`src/rtl/halt_dump_unit_pkg.sv`:
```
// Shared CPU definitions: halt encoding, dump sequencer states, data-memory depth.
package halt_dump_unit_pkg;

    localparam logic [31:0] CPU_HALT_WORD     = 32'hFFFF_FFFF;
    localparam int unsigned DEFAULT_MEM_WORDS = 512;

    typedef enum logic [2:0] {
        RUN,
        SETTLE,
        READ,
        WAIT,
        PRESENT,
        DONE
    } dumpState_e;

endpackage

```
`src/rtl/run_cycle_counter.sv`:
```
// Saturating 32-bit cycle counter with enable and asynchronous reset.
module run_cycle_counter (
    input  logic        CLOCK,
    input  logic        RESET,
    input  logic        enable,
    output logic [31:0] count
);

    always_ff @(posedge CLOCK or posedge RESET) begin
        if (RESET) begin
            count <= '0;
        end else if (enable && (count != '1)) begin
            count <= count + 32'd1;
        end
    end

endmodule

```
`src/rtl/halt_dump_unit.sv`:
```
// Halt detector and data-memory dump sequencer: freezes the pipeline on the
// halt word, waits a settle period, then streams memory out over valid/ready.
module halt_dump_unit
    import halt_dump_unit_pkg::*;
#(
    parameter int unsigned MEM_WORDS     = DEFAULT_MEM_WORDS,
    parameter int unsigned SETTLE_CYCLES = 2,
    parameter logic [31:0] HALT_WORD     = CPU_HALT_WORD
) (
    input  logic        CLOCK,
    input  logic        RESET,
    input  logic [31:0] instrW,
    output logic        cpuHalt,
    output logic        dumpRdEn,
    output logic [31:0] dumpAddr,
    input  logic [31:0] dumpData,
    output logic        outValid,
    input  logic        outReady,
    output logic [31:0] outAddr,
    output logic [31:0] outData,
    output logic [31:0] cycleCount,
    output logic        done
);

    localparam int unsigned IDX_W = (MEM_WORDS > 1) ? $clog2(MEM_WORDS) : 1;
    localparam int unsigned CNT_W = (SETTLE_CYCLES > 1) ? $clog2(SETTLE_CYCLES) : 1;

    dumpState_e state;
    dumpState_e stateNext;

    logic [IDX_W-1:0] index;
    logic [CNT_W-1:0] settleCnt;
    logic             haltHit;
    logic             lastIndex;
    logic [31:0]      indexByteAddr;

    // Written as an if so an X/Z instruction resolves to "no halt".
    always_comb begin
        haltHit = 1'b0;
        if (instrW == HALT_WORD) begin
            haltHit = 1'b1;
        end
    end

    assign lastIndex     = (index == IDX_W'(MEM_WORDS - 1));
    assign indexByteAddr = 32'({index, 2'b00});

    run_cycle_counter uCycleCounter (
        .CLOCK  (CLOCK),
        .RESET  (RESET),
        .enable ((state == RUN) && !haltHit),
        .count  (cycleCount)
    );

    always_ff @(posedge CLOCK or posedge RESET) begin
        if (RESET) begin
            state <= RUN;
        end else begin
            state <= stateNext;
        end
    end

    always_comb begin
        stateNext = state;
        case (state)
            RUN:     if (haltHit) stateNext = SETTLE;
            SETTLE:  if (settleCnt == '0) stateNext = READ;
            READ:    stateNext = WAIT;
            WAIT:    stateNext = PRESENT;
            PRESENT: begin
                if (outReady) begin
                    stateNext = lastIndex ? DONE : READ;
                end
            end
            DONE:    stateNext = DONE;
            default: stateNext = RUN;
        endcase
    end

    always_comb begin
        cpuHalt  = (state != RUN);
        dumpRdEn = 1'b0;
        dumpAddr = '0;
        outValid = 1'b0;
        done     = 1'b0;
        case (state)
            READ: begin
                dumpRdEn = 1'b1;
                dumpAddr = indexByteAddr;
            end
            PRESENT: outValid = 1'b1;
            DONE:    done     = 1'b1;
            default: ;
        endcase
    end

    always_ff @(posedge CLOCK or posedge RESET) begin
        if (RESET) begin
            index     <= '0;
            settleCnt <= '0;
            outAddr   <= '0;
            outData   <= '0;
        end else begin
            case (state)
                RUN: begin
                    if (haltHit) settleCnt <= CNT_W'(SETTLE_CYCLES - 1);
                end
                SETTLE: begin
                    if (settleCnt != '0) settleCnt <= settleCnt - 1'b1;
                    else                 index     <= '0;
                end
                WAIT: begin
                    outData <= dumpData;
                    outAddr <= indexByteAddr;
                end
                PRESENT: begin
                    if (outReady && !lastIndex) index <= index + 1'b1;
                end
                default: ;
            endcase
        end
    end

endmodule
```
`config.mk`:
```
export PLATFORM = ihp-sg13g2
export DESIGN_NAME = halt_dump_unit
export DESIGN_NICKNAME = d
export VERILOG_FILES = /design/src/rtl/halt_dump_unit_pkg.sv /design/src/rtl/run_cycle_counter.sv /design/src/rtl/halt_dump_unit.sv
export SDC_FILE = /design/constraint.sdc
export NUM_CORES = 1
export LEC_CHECK = 0
export BUFFER_PORTS_ARGS = -buffer_cell sg13g2_buf_2
export CORE_ASPECT_RATIO = 0.7
export CORE_MARGIN = 20
export CORE_UTILIZATION = 50
export DETAILED_ROUTE_END_ITERATION = 8
export PLACE_DENSITY_LB_ADDON = 0.2
export SYNTH_ARGS = -nofsm -noshare
export SYNTH_HDL_FRONTEND = slang
export SYNTH_SLANG_ARGS = --single-unit
```
`constraint.sdc`:
```
create_clock -name CLOCK -period 4.95 [get_ports CLOCK]
set_input_delay 0.99 -clock CLOCK [delete_from_list [all_inputs] [get_ports CLOCK]]
set_output_delay 0.99 -clock CLOCK [all_outputs]
set_load 0.05 [all_outputs]
```
-- Yosys cells after proc, flatten, opt, wreduce, memory -nomap -nowiden
Index checks and enable logic that the tools add are counted.
- register bits: 86
- bits in latches: 0
- RAM bits: 0
- ROM bits: 0
- input port bits: 67
- word-level logic and storage cells: 49
- memories kept: 0
- $add $sub $neg: 3
- multipliers: 0
- divide/modulo/power cells: 0
- $lt $le $gt $ge: 0
- equality and inequality tests: 12
- shifts and indexed selects: 0
- muxes and demuxes: 16
- bitwise logic cells: 0
- reduce and logical (&&, ||, !) cells: 12
- operators with widths (operator ; count):
    32-bit by 1-bit adder with 32-bit output (second input constant) ; 1
    32-bit equality test (second input constant) ; 1
    32-bit inequality test (second input constant) ; 1
    9-bit two-way mux ; 2
    3-bit one-hot mux with 6 select lines ; 1
    9-bit one-hot mux with 2 select lines ; 1
    3-bit two-way mux ; 4
    11-bit two-way mux ; 1
    9-bit by 1-bit adder with 9-bit output (second input constant) ; 1
    9-bit equality test (second input constant) ; 1
    2-bit inequality test (second input constant) ; 4
    3-bit by 2-bit equality test with 1-bit output (second input constant) ; 2
    3-bit equality test (second input constant) ; 2
    1-bit two-way mux ; 6
    3-bit AND reduction ; 2
    2-bit nonzero test ; 2
    3-bit by 1-bit equality test with 1-bit output (second input constant) ; 1
    1-bit logical AND ; 3
    3-bit logical NOT ; 1
    3-bit nonzero test ; 1
    1-bit logical NOT ; 2
    1-bit one-hot mux with 2 select lines ; 1
    2-bit AND reduction ; 1
    1-bit subtractor (second input constant) ; 1

-- Depth between registers and ports, before layout
- depth in word-level cells: 5
- mapped depth: 8

-- Modules after synthesis
A second synthesis with hierarchy kept.
- cell total of the unflattened synthesis: 420
- area, all modules: 7558.6 sq um
- modules (own cells, without submodules) (module ; instances ; cells each ; area an instance (sq um) ; seq. area each (sq um)):
    halt_dump_unit ; 1 ; 260 ; 4717.3 ; 2645.4
    run_cycle_counter ; 1 ; 160 ; 2841.4 ; 1567.6

-- Worst setup path after synthesis
Ideal clock, no wire load.
- kind: register to output
- start: reg state[1]
- end: out dumpAddr[10]
- arrival: 1041 ps
- data required time: 3960 ps
- setup slack: 2919 ps
- stages on the path, launching flop included: 5
- path buffers: 2
- cells stage by stage: dfrbpq_1 -> buf_1 -> and2_1 -> buf_1 -> and2_1
- word-level cells in the longest chain between the ends: 2
- ends and longest elaborated chain (element ; RTL line ; text):
    start: declaration ; halt_dump_unit.sv:28 ; dumpState_e state;
    start signal: assignment ; halt_dump_unit.sv:59 ; state <= stateNext;
    3-bit by 2-bit equality test with 1-bit output ; halt_dump_unit.sv:86 ; case (state)
    11-bit two-way mux ; halt_dump_unit.sv:86 ;
    end: declaration ; halt_dump_unit.sv:15 ; output logic [31:0] dumpAddr,
Every way passes these cells.

-- Final worst setup path
- start: reg state[0]
- end: out dumpAddr[5]
Same word-level chain as after synthesis.

==> flow_summary_export.csv <==
group,metric,value,unit
timing,finalSetupTns,0,ps
power,p_per_area,179,nW/um^2
setup_path,crit_type,"flop to output pin",
synthesis,yosys_register_bits,86,
timing,slew_headroom,86.5,%
floorplan,num_rows,26,
timing,finalHoldViolations,0,
setup_path,crit_top_cell,"and2_1",
floorplan,die_height,144,um
power,ir_worst_vdd,4.16,mV
drt,drc,0,
timing,finalClockSkew,8.42,ps
setup_path,cpMaxStageDelayCell,"dfrbpq_1",
power,p_switching,316,uW
clock_network,cts_tree,"built",
drt,wirelength,17400,um
clock_network,cts_made_buffers,17,
clock_network,cts_setup_buffers,0,
clock_network,ctsResizeCount,0,
grt,grt.total_usage,8.68,%
grt,antenna_found_initial,0,
floorplan,core_area,14500,um^2
clock_network,root_buffer,"buf_8",
grt,gr-total-overflow,0,
synthesis,syn_area,7650,um^2
grt,grt_max_degree,17,
drt,wl_per_cell,30.0,um
min_path,hold_path.class,"flop to flop",
timing,holdWs,284,ps
synthesis,avgSynthCellArea,19.7,um^2
finish,antenna_cells,0,
placement,port_buffers,152,
clock_network,cts_buffer_depth,2,
power,switching_share,17.8,%
grt,grt_pass1_vias,3582,
drt,antenna_left,0,
floorplan,fp.dieW,188,um
placement,dp_hpwl,14200,um
setup_path,slowest_delay,240,ps
run,max_cap_viol_count,0,
floorplan,initial_utilization,52.8,%
setup_path,path_cells,"nor2_1, and2_1, buf_1, and2_1, buf_2",
timing,finalCriticalPeriod,2240,ps
clock_network,cts_htree_levels,4,
finish,utilization,68.3,%
drt,vias,3328,
setup_path,worstPathMaxFanout,8,
clock_network,cts.hold.buffers_added,0,
finish,fin_area,9890,um^2
synthesis,synthCells,389,
power,p_leak,0.361,uW
floorplan,die_area,27000,um^2
timing,fin_crit_sh,45.2,%
timing,rsz0062_at_grt,"no",
clock_network,clkLatencyLatePin,290,ps
clock_network,cts.sinks,86,
power,internal_power,1460,uW
drt,firstDrtPassIters,4,
floorplan,num_tap_cells,0,
floorplan,io_pins,199,
power,combPwrFrac,6.8,%
placement,place_congestion,0.613,
finish,fillers,669,
setup_path,startpoint_type,"flop",
clock_network,path_clk_slew,30,ps
finish,syn_to_final_growth,29.2,%
setup_path,required,3960,ps
run_status,status,"finished, violations left",
drt,drt_iter0_drc,164,
timing,setup_viol_count_final,0,
power,pwr-share-seq,53.2,%
synthesis,ys_types,32,
synthesis,ys_seq_area_share,55.1,%
placement,placed_area,9080,um^2
setup_path,cp.arrival,1250,ps
timing,max_freq,0.447,GHz
run_status,violations,"fanout limit",
timing,fanout_violations,1,
finish,drive_gt1_share,32.1,%
power,p_clk_share,40.0,%
timing,report.final.slew_viol_count,0,
grt,grt_pass1_wl,25900,um
drt,drt-vias-per-instance,5.72,
setup_path,worstSetupEndpointType,"output pin",
finish,layout.nets,641,
timing,worst_pin_slew,339,ps
synthesis,yosys_warnings,1,
==> Yosys cell counts (all sizes together) <==
library cell / instances / area [um^2]
a21oi: 8 / 78.0
xnor2: 21 / 305
tielo: 1 / 7.26
mux2: 42 / 762
dfrbpq: 86 / 4210
xor2: 11 / 160
nand2b: 3 / 27.2
nor4: 11 / 229
nor2: 16 / 116
and2: 22 / 201
a22oi: 1 / 10.8
nand3: 24 / 218
buf: 61 / 494
o21ai: 6 / 54.4
a221oi: 1 / 14.5
nand3b: 2 / 25.4
or2: 2 / 18.1
and3: 3 / 38.1
nand2: 14 / 105
and4: 7 / 102
inv: 8 / 43.5
nand4: 23 / 250
nor3: 13 / 154
nor2b: 3 / 27.2
==> placed cells by master, fill, tap and decap left out, drive strengths merged <==
cell and count:
buf 199, dfrbpq 86, tielo 46, mux2 42, nand3 24, nand4 23
and2 22, xnor2 21, inv 18, nor2 16, nand2 14, nor3 13
xor2 11, nor4 11, a21oi 8, and4 7, o21ai 6, and3 3
nand2b 3, nor2b 3, or2 2, nand3b 2, a22oi 1, a221oi 1
==> through the flow <==
stage,total power (uW),worst slack (ps),std cells
after detailed placement,1070,2750,555
after floorplan,1040,2260,434
final,1770,2710,582
after CTS,1780,2710,582
after global placement,1070,2780,555
after global routing,1820,2640,582
==> critical path: cells and delay by family (launching register included) <==
family        cells  cell delay, ps
simple gates      3             440
flops             1             240
buf+inv           2             280
==> flip-flops by register name (all words and copies together), names as in the netlist <==
signal / cells
outAddr: 9
index: 9
settleCnt: 1
outData: 32
state: 3
uCycleCounter.count: 32
==> worst paths after layout <==
path	startpoint	end	slack (ps)	depth (start not counted)
max in group asynchronous	RESET	uCycleCounter.count[0]$_DFFE_PP0P_	3120	6
setup / recovery	state[0]$_DFFE_PP0P_	dumpAddr[5]	2710	5
hold reg to reg	settleCnt$_DFFE_PP0P_	settleCnt$_DFFE_PP0P_	280	2
min in group asynchronous	RESET	outData[25]$_DFFE_PP0P_	990	2
setup reg to reg	state[0]$_DFFE_PP0P_	outData[15]$_DFFE_PP0P_	3220	6
hold / removal	settleCnt$_DFFE_PP0P_	settleCnt$_DFFE_PP0P_	280	2
==> logic make-up after synthesis <==
| logic type | count (synthesis) | synth area share (%) |
|---|---|---|
| AO/OA/AOI/OAI | 16 | 2.06 |
| XOR/XNOR | 32 | 6.07 |
| buffers and inverters | 69 | 7.02 |
| flip-flops | 86 | 55.1 |
| multiplexers | 42 | 9.96 |
| other | 1 | 0.0948 |
| AND/OR/NAND/NOR | 143 | 19.7 |
==> power groups by stage <==
stage               sequential, uW  combinational (uW)  clock [uW]
CTS                            943                 119         719
detailed placement             951                 118           0
floorplan                      981                56.4           0
finish                         943                 121         709
global route                   944                 127         745
global placement               950                 117           0
==> cell type report <==
type                            instances  area (um^2)  share of cell area (%)
Sequential cell                        86         4210                    42.6
Multi-Input combinational cell        233         2900                    29.3
Timing Repair Buffer                  182         1600                    16.1
Clock buffer                           17          749                    7.58
Tie cell                               46          334                    3.38
Clock inverter                         10         54.4                   0.551
Inverter                                8         43.5                   0.440
==> layer usage <==
layer / global-route usage (%) / part of all wire (%) / vias to the layer above / routed length [um]
Metal2: 19.7 / 49 / 1567 / 8560
Metal1: - / - / 1715 / -
Metal3: 15.4 / 49 / 46 / 8580
Metal5: 0 / 0 / - / 0
Metal4: 0.122 / 1.7 / 0 / 299
Power figures use the tool's default switching activity.
